File: src/rtl/dma_read_responder.sv
// Single-word DMA read responder between device initiators and memory.
// Optional odd-parity checking on memory data: define DMA_RESP_PARITY_EN.
module dma_read_responder #(
    parameter int MEM_TIMEOUT = 127,
    parameter int AWIDTH      = 20
) (
    input  logic              clk,
    input  logic              rst,
    input  logic              devREQI,
    input  logic [35:0]       devADDRI,
    output logic              devACKO,
    output logic [35:0]       devDATAO,
    output logic              memREQO,
    output logic [AWIDTH-1:0] memADDRO,
    input  logic              memACKI,
    input  logic [35:0]       memDATAI,
    input  logic              clrNXM,
    output logic              nxmFLAG,
    output logic [15:0]       xferCOUNT,
    output logic              busy
`ifdef DMA_RESP_PARITY_EN
    ,
    input  logic              memPARI,
    output logic              perrFLAG
`endif
);

    typedef enum logic [1:0] {
        IDLE    = 2'd0,
        MEMWAIT = 2'd1,
        ACK     = 2'd2,
        RELEASE = 2'd3
    } state_t;

    localparam logic [7:0] TMO = 8'(MEM_TIMEOUT);

    state_t            r_state, w_state_nxt;
    logic [7:0]        r_timer, w_timer_nxt;
    logic              r_memreq, w_memreq_nxt;
    logic              r_ack, w_ack_nxt;
    logic [35:0]       r_data, w_data_nxt;
    logic [AWIDTH-1:0] r_addr, w_addr_nxt;
    logic              r_nxm, w_nxm_nxt;
    logic [15:0]       r_count, w_count_nxt;
    logic              r_busy;
    logic              w_nxm_set;

    always_comb begin
        w_state_nxt  = r_state;
        w_timer_nxt  = r_timer;
        w_memreq_nxt = r_memreq;
        w_ack_nxt    = r_ack;
        w_data_nxt   = r_data;
        w_addr_nxt   = r_addr;
        w_count_nxt  = r_count;
        w_nxm_set    = 1'b0;
        unique case (r_state)
            IDLE: begin
                if (devREQI) begin
                    w_addr_nxt   = devADDRI[AWIDTH-1:0];
                    w_memreq_nxt = 1'b1;
                    w_timer_nxt  = TMO;
                    w_state_nxt  = MEMWAIT;
                end
            end
            MEMWAIT: begin
                if (!devREQI) begin
                    w_memreq_nxt = 1'b0;
                    w_state_nxt  = IDLE;
                end else if (memACKI) begin
                    w_data_nxt   = memDATAI;
                    w_memreq_nxt = 1'b0;
                    w_ack_nxt    = 1'b1;
                    w_state_nxt  = ACK;
                end else if (r_timer == 8'd0) begin
                    w_memreq_nxt = 1'b0;
                    w_nxm_set    = 1'b1;
                    w_state_nxt  = RELEASE;
                end else begin
                    w_timer_nxt = r_timer - 8'd1;
                end
            end
            ACK: begin
                w_ack_nxt   = 1'b0;
                w_count_nxt = r_count + 16'd1;
                w_state_nxt = RELEASE;
            end
            RELEASE: begin
                if (!devREQI) begin
                    w_state_nxt = IDLE;
                end
            end
            default: w_state_nxt = IDLE;
        endcase
        // A new NXM outranks a simultaneous clear.
        w_nxm_nxt = r_nxm;
        if (clrNXM) begin
            w_nxm_nxt = 1'b0;
        end
        if (w_nxm_set) begin
            w_nxm_nxt = 1'b1;
        end
    end

    always_ff @(posedge clk or negedge rst) begin
        if (!rst) begin
            r_state  <= IDLE;
            r_timer  <= TMO;
            r_memreq <= 1'b0;
            r_ack    <= 1'b0;
            r_data   <= '0;
            r_addr   <= '0;
            r_nxm    <= 1'b0;
            r_count  <= '0;
            r_busy   <= 1'b0;
        end else begin
            r_state  <= w_state_nxt;
            r_timer  <= w_timer_nxt;
            r_memreq <= w_memreq_nxt;
            r_ack    <= w_ack_nxt;
            r_data   <= w_data_nxt;
            r_addr   <= w_addr_nxt;
            r_nxm    <= w_nxm_nxt;
            r_count  <= w_count_nxt;
            r_busy   <= (w_state_nxt != IDLE);
        end
    end

`ifdef DMA_RESP_PARITY_EN
    logic r_perr;
    logic w_perr_set;

    assign w_perr_set = (r_state == MEMWAIT) && devREQI && memACKI
                        && ((^memDATAI ^ memPARI) != 1'b1);

    always_ff @(posedge clk or negedge rst) begin
        if (!rst) begin
            r_perr <= 1'b0;
        end else if (w_perr_set) begin
            r_perr <= 1'b1;
        end else if (clrNXM) begin
            r_perr <= 1'b0;
        end
    end

    assign perrFLAG = r_perr;
`endif

    assign devACKO   = r_ack;
    assign devDATAO  = r_data;
    assign memREQO   = r_memreq;
    assign memADDRO  = r_addr;
    assign nxmFLAG   = r_nxm;
    assign xferCOUNT = r_count;
    assign busy      = r_busy;

endmodule

File: config.mk
export PLATFORM = asap7
export DESIGN_NAME = dma_read_responder
export DESIGN_NICKNAME = d
export VERILOG_FILES = /design/src/rtl/dma_read_responder.sv
export SDC_FILE = /design/constraint.sdc
export NUM_CORES = 1
export LEC_CHECK = 0
export CAP_MARGIN = 20
export CORE_ASPECT_RATIO = 1.5
export CORE_MARGIN = 1
export CORE_UTILIZATION = 60
export CORNER = WC
export DETAILED_ROUTE_END_ITERATION = 8
export DONT_BUFFER_PORTS = 1
export GPL_ROUTABILITY_DRIVEN = 1
export PLACE_DENSITY = 0.86
export SYNTH_ARGS = -nofsm -noshare
export SYNTH_HDL_FRONTEND = slang
export SYNTH_SLANG_ARGS = --single-unit
File: constraint.sdc
# times in ps, capacitances in fF
create_clock -name clk -period 460 [get_ports clk]
set_clock_uncertainty 15 [all_clocks]
set_input_delay 92 -clock clk [delete_from_list [all_inputs] [get_ports clk]]
set_output_delay 92 -clock clk [all_outputs]
set_load 5 [all_outputs]
; ---- Word level (Yosys, flattened, before mapping)
; Index checks and enable logic that the tools add are counted.
[op_classes]
n_addsub = 2
eq_ne = 9
mux = 25
reduce_logical = 11
[ops]
columns = op, n
row1 = 2-to-1 mux 8 bit, 4
row2 = adder 16 x 1 -> 16 bit (second input constant), 1
row3 = case mux 8 bit (2 select lines), 1
row4 = 2-to-1 mux 1 bit, 12
row5 = 2-to-1 mux 2 bit, 5
row6 = inequality test 2 bit (second input constant), 5
row7 = AND reduction 3 bit, 3
row8 = zero test 8 bit, 1
row9 = case mux 2 bit (4 select lines), 1
row10 = nonzero test 2 bit, 4
row11 = subtractor 8 x 1 -> 8 bit (second input constant), 1
row12 = AND reduction 5 bit, 1
row13 = equality test 2 bit (second input constant), 2
row14 = inequality test 4 bit (second input constant), 1
row15 = case mux 1 bit (2 select lines), 2
row16 = equality test 2 x 1 -> 1 bit (second input constant), 1
row17 = zero test 2 bit, 1
row18 = AND reduction 2 bit, 1
[totals]
reg_bits = 86
input_bits = 77
out_inout_bits = 76
word_cells = 56

; ---- Longest topological paths before layout
; Gate-level depths: netlist of the first run.
[logic_depth]
ltp_word = 6
mapped_depth = 6
ltp_nobuf = 4

; ---- Least setup slack after synthesis of the first run
; OpenSTA, ideal clock, no wires.
[synth_path]
path_type = register to register
start = reg r_state[0]
end = reg r_count[5], in the netlist xferCOUNT[5]
setup_ps = 34.8
t_arrival_ps = 360.7
required_time_ps = 410.2
setup_slack_ps = 49.5
path_stages_with_launch = 6
n_path_buf = 1
period_less_slack_ps = 410.5
cell_sequence = DFFASRHQNx1 INVx1 BUFx3 OR4x1 OR3x1 XNOR2x2
[synth_between]
elab_chain_len = 1
[synth_lines]
columns = element, line
row1 = from (decl), 37  ; state_t r_state, w_state_nxt;
row2 = from (signal assigned), 117  ; r_state <= w_state_nxt;
row3 = equality test 2 bit, 57  ; unique case (r_state)
row4 = to (signal assigned), 124  ; r_count <= w_count_nxt;
row5 = to (decl), 44  ; logic [15:0] r_count, w_count_nxt;
; No other way between the ends.
; A chain may end at the register's enable or synchronous reset.

; ---- Worst setup path in the final report of the first run
[layout_path]
start = reg r_count[0], in the netlist xferCOUNT[0]
end = reg r_count[12], in the netlist xferCOUNT[12]
[layout_between]
elab_chain_len = 1
[layout_lines]
columns = element, line
row1 = adder 16 x 1 -> 16 bit, 85  ; w_count_nxt = r_count + 16'd1;
; No other way between the ends.

==> results.yml, run 1 <==
route:
  num_vias: 3925
  drc: 0
  dr.pass1.iters: 2
  wirelength_microns: 1140
  ant_nets: 0
  wl_per_cell_microns: 1.80
  drt-initial-drc-count: 111
  vias_per_cell: 6.21
cells_and_area:
  final_common_cell: "INVx1"
  area_growth_pct: 20.5
  multi_input_area_sq_um: 19.7
  final_cell_mix: "87 x INVx1, 86 x DFFASRHQNx1, 86 x TIEHIx1, 66 x BUFx2, 59 x AO21x1"
  fin_nets: 616
  drive_gt1_frac: 0.202
  antennaDiodeCount: 0
  seq_area_sq_um: 32.6
  fillerInstances: 406
pwr:
  pwr-share-seq: 0.424
  switchingPower_mw: 0.319
  leakagePower_nw: 582
  p_clk_frac: 0.136
  combPwrFrac: 0.440
  vdd_ir_drop_max_mv: 2.40
  p_per_area_nw_per_um2: 10300
  switching_share: 0.447
  intPower_mw: 0.395
  p_total_mw: 0.714
floorplanning:
  rows: 44
  die_h_microns: 14.0
  die-area_sq_um: 140
  die_w_microns: 9.99
  start_util: 0.609
  core_sq_um: 94.3
  ios: 153
timing:
  timing.final.crit_share: 0.936
  setup_violations: 0
  setup_slack_ps: 29.3
  fmax_ghz: 2.32
  worst_slew_pin_slew_ps: 209
  tns_ps: 0
  slew_headroom: 0.348
  period_needed_ps: 431
  hold_viol_final: 0
  rsz0062_at_grt: "false"
  maxSlewViolCount: 0
placed_design:
  place_ws_ps: 41.1
  gp_congestion: 0.559
  io_buffers: 0
  dpl.hpwl_microns: 798
clock_tree:
  post-cts-setup-buffers: 0
  postCtsHoldBufs: 58
  ctsRootBufferMaster: "BUFx4"
  htree_num_levels: 3
  cts.sinks: 86
  clkLatencyLatePin_ps: 92
  clk_pin_slew_ps: 41
  cts_buffer_depth: 2
  cts_tree: "done"
  numCtsBuffers: 9
synthesis:
  syn_inst: 392
  yosysTopAreaCell: "DFFASRHQNx1"
  avgSynthCellArea_sq_um: 0.147
  yosys-top-cells-area: "DFFASRHQNx1 57%, AO21x1 9.0%, NOR2x1 8.5%"
  ys_ff_latch: 86
  synth.cell_area_sq_um: 57.5
  synth_fa_ha_area_frac: 0
  synth_cell_types: 28
  synth.top_cell.area_share: 0.567
  ys_seq_area_frac: 0.567
  synth_xor_area_frac: 0.0350
  synth_comb_area_leader: "simple AND/OR/NAND/NOR gates"
  synth_compound_area_frac: 0.138
  yosys_warnings: 1
  synth-simple-area-share: 0.170
critical_path:
  cp-start-kind: "flip-flop"
  path_max_fanout: 6
  crit_required_ps: 502
  worstPathArrival_ps: 473
  reg2reg_slack_ps: 29
  end_kind: "flip-flop"
  worstSetupPathType: "reg2reg"
global_route:
  grt_pass1_wl_microns: 1790
  grt_util_all_layers: 0.0989
  grt-ovfl-total: 0
  grt_max_degree: 87
  first_global_vias: 3769
hold_path:
  min_path_type: "in2reg"
run_status:
  status: "complete, no violations"
flow_run:
  drv_cap: 0
flip-flops by register name (all words and copies together) (netlist names):
register / flops
devDATAO: 36
memADDRO: 20
xferCOUNT: 16
r_timer: 8
r_state: 2
busy: 1
devACKO: 1
memREQO: 1
nxmFLAG: 1
critical path, stage by stage (launching register included):
cell         delay, ps
DFFASRHQNx1        119
OR4x1               64
OR5x1              102
OR4x1               73
XNOR2x1             22
per-layer routing:
| layer | share of wire | vias to the layer above | wire (microns) | GRT usage |
|---|---|---|---|---|
| M1 | - | 1424 | - | - |
| M3 | 0.51 | 354 | 581 | 0.209 |
| M4 | 0.13 | 82 | 147 | 0.0323 |
| M7 | 0 | - | 0 | 0 |
| M6 | 0 | 0 | 0 | 0 |
| M5 | 0.065 | 0 | 74 | 0.0412 |
| M2 | 0.29 | 2065 | 336 | 0.202 |
Yosys cell counts:
| master | count |
|---|---|
| INVx1 | 87 |
| DFFASRHQNx1 | 86 |
| AO21x1 | 59 |
| NOR2x1 | 56 |
| BUFx2 | 16 |
| OR3x1 | 12 |
| OR4x1 | 10 |
| AND2x2 | 9 |
| XNOR2x1 | 6 |
| XNOR2x2 | 6 |
| AND3x1 | 5 |
| NAND2x1 | 5 |
| OA21x2 | 5 |
| AND4x1 | 4 |
| AOI22x1 | 4 |
| OA211x2 | 3 |
| OAI21x1 | 3 |
| AND5x1 | 2 |
| AOI21x1 | 2 |
| BUFx3 | 2 |
| OAI22x1 | 2 |
| OR5x1 | 2 |
| AO32x1 | 1 |
| AOI211x1 | 1 |
| NOR3x1 | 1 |
| OA22x2 | 1 |
| OR2x2 | 1 |
| TIEHIx1 | 1 |
cell families after synthesis:
group,Yosys count
AO/OA/AOI/OAI,81
XOR/XNOR,12
buffers and inverters,105
flip-flops,86
other,1
AND/OR/NAND/NOR,107
layout make-up:
cell class | instances | area share
Tie cell | 86 | 0.0543
Tap cell | 88 | 0.0371
Timing Repair Buffer | 69 | 0.0756
Clock inverter | 5 | 0.00569
Inverter | 87 | 0.0550
Clock buffer | 11 | 0.0173
Multi-Input combinational cell | 200 | 0.284
Sequential cell | 86 | 0.471
through the flow:
stage	utilization	instance area (sq um)	std cells	hold WS [ps]
2_1_floorplan	-	61.2	477	34.2
3_3_place_gp	0.671	63.2	557	49.6
3_5_place_dp	0.671	63.2	557	46.8
4_1_cts	0.733	69.2	631	5.61
5_1_grt	0.734	69.2	632	1.46
6_report	0.734	69.2	632	8.67
worst paths after layout:
path | from | end | depth (start not counted)
worst max-delay path | xferCOUNT[0] | xferCOUNT[12] | 4
worst min-delay path | memDATAI[1] | devDATAO[1] | 2
worst max register to register | xferCOUNT[0] | xferCOUNT[12] | 4
worst min register to register | r_timer[6] | r_timer[6] | 1
max in group asynchronous | rst | r_timer[0] | 2
min in group asynchronous | rst | devDATAO[17] | 2
power groups by stage:
| stage | sequential [mW] | clock, mW | combinational [mW] |
|---|---|---|---|
| floorplan | 0.301 | 0 | 0.278 |
| global placement | 0.303 | 0 | 0.299 |
| detailed placement | 0.305 | 0 | 0.301 |
| CTS | 0.301 | 0.0983 | 0.313 |
| global route | 0.306 | 0.104 | 0.327 |
| finish | 0.302 | 0.0971 | 0.314 |
Note: power is estimated with default switching activity, not from simulation.
==> inputs of run 2 (changes only) <==
GPL_TIMING_DRIVEN = 0   (was default)
==> run 2 against run 1 <==
  * Fmax down 3.1%
  * Register-to-register slack worse by 14 ps
  * Sequential share of layout area fell by 0.49 points
  * Die area is the same
  * Combinational power about the same
  * First-iteration DRC count rose by 0.90%
  * Non-clock buffer count up 8
  * Global-route usage increased by 0.75 points
  * Critical path type unchanged
==> results.yml, run 2 (same netlist as run 1, synthesis figures left out) <==
run_status:
  status: "complete, no violations"
pwr:
  switching_share: 0.442
  p_per_area_nw_per_um2: 10400
  intPower_mw: 0.404
  p_clk_frac: 0.146
  switchingPower_mw: 0.321
  combPwrFrac: 0.432
  leakagePower_nw: 599
  vdd_ir_drop_max_mv: 2.55
  pwr-share-seq: 0.422
cells_and_area:
  seq_area_sq_um: 32.6
  fin_nets: 624
  final_common_cell: "INVx1"
  final_cell_area_sq_um: 70.0
  utilization: 0.742
  multi_input_area_sq_um: 19.7
  area_growth_pct: 21.7
  drive_gt1_frac: 0.214
  largest_register_ffs: 36
  fillerInstances: 433
  final_cell_mix: "87 x INVx1, 86 x DFFASRHQNx1, 86 x TIEHIx1, 74 x BUFx2, 59 x AO21x1"
  antennaDiodeCount: 0
placed_design:
  io_buffers: 0
  dpl.hpwl_microns: 864
  place_ws_ps: 10.6
  placed_area_sq_um: 63.8
  gp_congestion: 0.569
critical_path:
  cp-start-kind: "flip-flop"
  r2r_end: "r_timer[1]"
  crit_required_ps: 502
  worstSetupPathType: "reg2reg"
  rr_worst_depth: 6
  critPathMaxStageDelay_ps: 123
  critPathBufInv: 3
  worstPathArrival_ps: 486
  path_max_fanout: 10
  worst_path_max_delay_cell: "DFFASRHQNx1"
  cp_top_family: "buffers and inverters"
  end_kind: "flip-flop"
  r2r-start: "r_state[0]"
  reg2reg_slack_ps: 15
  crit_chain: "INVx1 -> BUFx3 -> AOI21x1 -> OA211x2 -> BUFx2 -> AOI22x1"
timing:
  worst_slew_pin_slew_ps: 172
  tns_ps: 0
  setup_violations: 0
  rsz0062_at_grt: "false"
  hold_viol_final: 0
  slew_headroom: 0.462
  fmax_ghz: 2.25
  maxSlewViolCount: 0
  timing.final.crit_share: 0.967
  period_needed_ps: 445
  setup_slack_ps: 15.4
clock_tree:
  cts_buffer_depth: 2
  clkLatencyLatePin_ps: 92
  clk_pin_slew_ps: 39
  cts.sinks: 86
  ctsRootBufferMaster: "BUFx4"
  cts_tree: "done"
  htree_num_levels: 3
  numCtsBuffers: 9
floorplanning:
  rows: 44
  die-area_sq_um: 140
  die_w_microns: 9.99
  start_util: 0.609
  die_h_microns: 14.0
  ios: 153
  core_sq_um: 94.3
route:
  drc: 0
  dr.pass1.iters: 4
  vias_per_cell: 6.24
  wl_per_cell_microns: 1.88
  num_vias: 3992
  drt-initial-drc-count: 112
  ant_nets: 0
  wirelength_microns: 1200
global_route:
  first_global_vias: 3952
  grt-ovfl-total: 0
  grt_pass1_wl_microns: 1910
  grt_max_degree: 87
  grt_util_all_layers: 0.106
flow_run:
  drv_cap: 0
hold_path:
  min_path_type: "in2async"
run 2: changes by cell type in the layout (fill, tap and decap cells not counted), sizes merged:
| cell | delta |
|---|---|
| INV | -1 |
| BUF | +9 |
run 2: metal layers:
metal  wire [microns]  vias to the layer above  global-route usage
M7                  0                        -                   0
M6                  0                        0                   0
M5                 79                        0              0.0442
M4                148                       84              0.0341
M3                623                      359               0.231
M2                351                     2109               0.209
M1                  -                     1440                   -
run 2: per-stage QoR:
stage | hold WS (ps) | power (mW) | cells
detailed placement | 45.3 | 0.608 | 565
finish | 0.848 | 0.725 | 640
global route | 1.60 | 0.747 | 640
floorplan | 34.2 | 0.579 | 477
CTS | 6.17 | 0.723 | 638
global placement | 50.1 | 0.603 | 565
run 2: what timing repair did:
item | in CTS | in global routing
endpoints found under the setup margin | 0 | 20
hold buffers | 57 | 0
setup buffers | 0 | 2
hold endpoints to repair | 144 | 0
run 2: how the worst max path moves through the flow:
stage,startpoint,end,slack (ps),depth (start not counted)
2_1_floorplan,r_state[0],xferCOUNT[5],50,5
3_5_place_dp,r_state[0],r_timer[4],11,6
5_1_grt,r_state[0],r_timer[4],7,6
4_1_cts,r_state[0],r_timer[4],3,6
6_report,r_state[0],r_timer[1],15,6
3_3_place_gp,r_state[0],r_timer[4],20,6
run 2: worst reg2reg max path, stage by stage, from the launching register on:
cell	delay, ps
DFFASRHQNx1	123
INVx1	51
BUFx3	54
AOI21x1	35
OA211x2	61
BUFx2	46
AOI22x1	26
run 2: layout make-up:
class | count | area share
repair buffers | 59 | 0.0629
tie cells | 86 | 0.0538
flip-flops and latches | 86 | 0.466
well taps | 88 | 0.0367
multi-input cells | 200 | 0.281
plain buffers | 18 | 0.0192
clock inverters | 4 | 0.00479
inverters | 87 | 0.0544
clock buffers | 12 | 0.0210
run 2: power groups by stage:
| stage | Clock, mW | Sequential [mW] | Combinational [mW] |
|---|---|---|---|
| after floorplan | 0 | 0.301 | 0.278 |
| after CTS | 0.107 | 0.304 | 0.311 |
| after global routing | 0.113 | 0.310 | 0.325 |
| after global placement | 0 | 0.306 | 0.297 |
| after detailed placement | 0 | 0.309 | 0.299 |
| final | 0.106 | 0.306 | 0.313 |
==> inputs of run 3 (changes only) <==
CORE_UTILIZATION = 63   (was 60)
PLACE_DENSITY = 0.89   (was 0.86)
==> run 3 against run 2 <==
  * Critical path depth decreased by 1
  * Critical endpoint is now memADDRO[14]
  * Highest routed layer unchanged
  * Clock power decreased by 8%
  * Sequential share of layout area increased by 0.16 points
  * Sequential power about the same
  * Flip-flop and latch count unchanged
==> results.yml, run 3 (same netlist as run 1, synthesis figures left out) <==
critical_path:
  worstSetupPathType: "reg2reg"
  cp-start-kind: "flip-flop"
  end_kind: "flip-flop"
  critPathMostFrequentCell: "BUFx2"
  crit_required_ps: 509
  critPathBufInv: 3
  crit_chain: "BUFx3 -> AND3x1 -> BUFx2 -> BUFx2 -> AO21x1"
  cp_top_family: "buffers and inverters"
  critPathMaxStageDelay_ps: 108
  worst_path_max_delay_cell: "DFFASRHQNx1"
  path_max_fanout: 10
  worstPathArrival_ps: 489
placed_design:
  gp_congestion: 0.552
  place_ws_ps: 14.2
  io_buffers: 0
  dp.cells: 563
  dpl.hpwl_microns: 838
cells_and_area:
  fin_nets: 625
  largest_register_ffs: 36
  fin_cells: 639
  antennaDiodeCount: 0
  area_growth_pct: 21.3
  utilization: 0.778
  fillerInstances: 380
  drive_gt1_frac: 0.215
  final_common_cell: "INVx1"
  final_cell_mix: "87 x INVx1, 86 x DFFASRHQNx1, 86 x TIEHIx1, 78 x BUFx2, 59 x AO21x1"
timing:
  maxSlewViolCount: 0
  worst_slew_pin_slew_ps: 168
  hold_viol_final: 0
  slew_headroom: 0.475
  timing.final.crit_share: 0.956
  fmax_ghz: 2.27
  rsz0062_at_grt: "false"
  setup_violations: 0
  setup_slack_ps: 20.1
  tns_ps: 0
  period_needed_ps: 440
  timing.hold.ws_ps: 8.25
floorplanning:
  ios: 153
  die_h_microns: 13.7
  start_util: 0.641
  core_sq_um: 89.7
  rows: 43
  die_w_microns: 9.80
  die-area_sq_um: 134
pwr:
  leakagePower_nw: 594
  p_per_area_nw_per_um2: 10300
  vdd_ir_drop_max_mv: 5.50
route:
  drc: 0
  num_vias: 3989
  route.m4.wl_microns: 125
  wl_per_cell_microns: 1.84
  ant_nets: 0
  wirelength_m2_microns: 364
  wirelength_microns: 1180
  drt-initial-drc-count: 75
  vias_per_cell: 6.24
  routed-wl-m3_microns: 613
  dr.pass1.iters: 4
clock_tree:
  clk_pin_slew_ps: 40
  cts.sinks: 86
  ctsRootBufferMaster: "BUFx4"
  clkLatencyLatePin_ps: 92
  htree_num_levels: 3
  cts_buffer_depth: 2
  numCtsBuffers: 9
  cts_tree: "done"
flow_run:
  drv_cap: 0
global_route:
  grt-ovfl-total: 0
  grt_max_degree: 87
  first_global_vias: 3895
  grt_pass1_wl_microns: 1890
  grt_util_all_layers: 0.109
hold_path:
  min_path_type: "in2reg"
run_status:
  status: "complete, no violations"
==> run 3: cell count changes in the layout (fill, tap and decap cells not counted), sizes merged <==
cell / previous run / this run
BUF: 89 / 91
INV: 91 / 90
==> run 3: final timing paths <==
check | from | end | slack, ps | cells after the start
min reg2reg | devACKO | devACKO | 69 | 1
min | devADDRI[8] | memADDRO[8] | 8 | 2
min in group asynchronous | rst | devDATAO[22] | 28 | 2
max | r_state[1] | memADDRO[14] | 20 | 5
max in group asynchronous | rst | r_timer[1] | 301 | 2
max reg2reg | r_state[1] | memADDRO[14] | 20 | 5
==> run 3: through the flow <==
stage	power, mW	cell area, sq um
global placement	0.602	63.7
finish	0.716	69.7
floorplan	0.579	61.2
CTS	0.712	69.5
global route	0.735	69.7
detailed placement	0.607	63.7
==> run 3: cell type report <==
| class | count | area (sq um) | share of cell area |
|---|---|---|---|
| buffer | 18 | 1.34 | 0.0192 |
| clock buffer | 13 | 1.34 | 0.0192 |
| clock inverter | 3 | 0.219 | 0.00314 |
| inverter | 87 | 3.81 | 0.0546 |
| multi-input combinational | 200 | 19.7 | 0.282 |
| sequential | 86 | 32.6 | 0.467 |
| tap | 86 | 2.51 | 0.0360 |
| tie | 86 | 3.76 | 0.0539 |
| timing repair buffer | 60 | 4.48 | 0.0642 |
==> run 3: metal layers <==
metal,vias up,part of all wire,global-route usage
M1,1443,-,-
M6,0,0,0
M5,0,0.061,0.0484
M2,2125,0.31,0.222
M7,-,0,0
M4,81,0.11,0.0329
M3,340,0.52,0.231
==> run 3: what timing repair did <==
action | in CTS | in global routing
endpoints found under the setup margin | 0 | 33
hold buffers | 57 | 1
endpoints found under the hold margin | 144 | 7
setup buffers | 0 | 2
==> run 3: power breakdown <==
group	total [mW]	switching, mW	internal, mW
clock	0.0974	0.0556	0.0417
combinational	0.313	0.211	0.102
sequential	0.305	0.0525	0.252
total	0.716	0.319	0.396
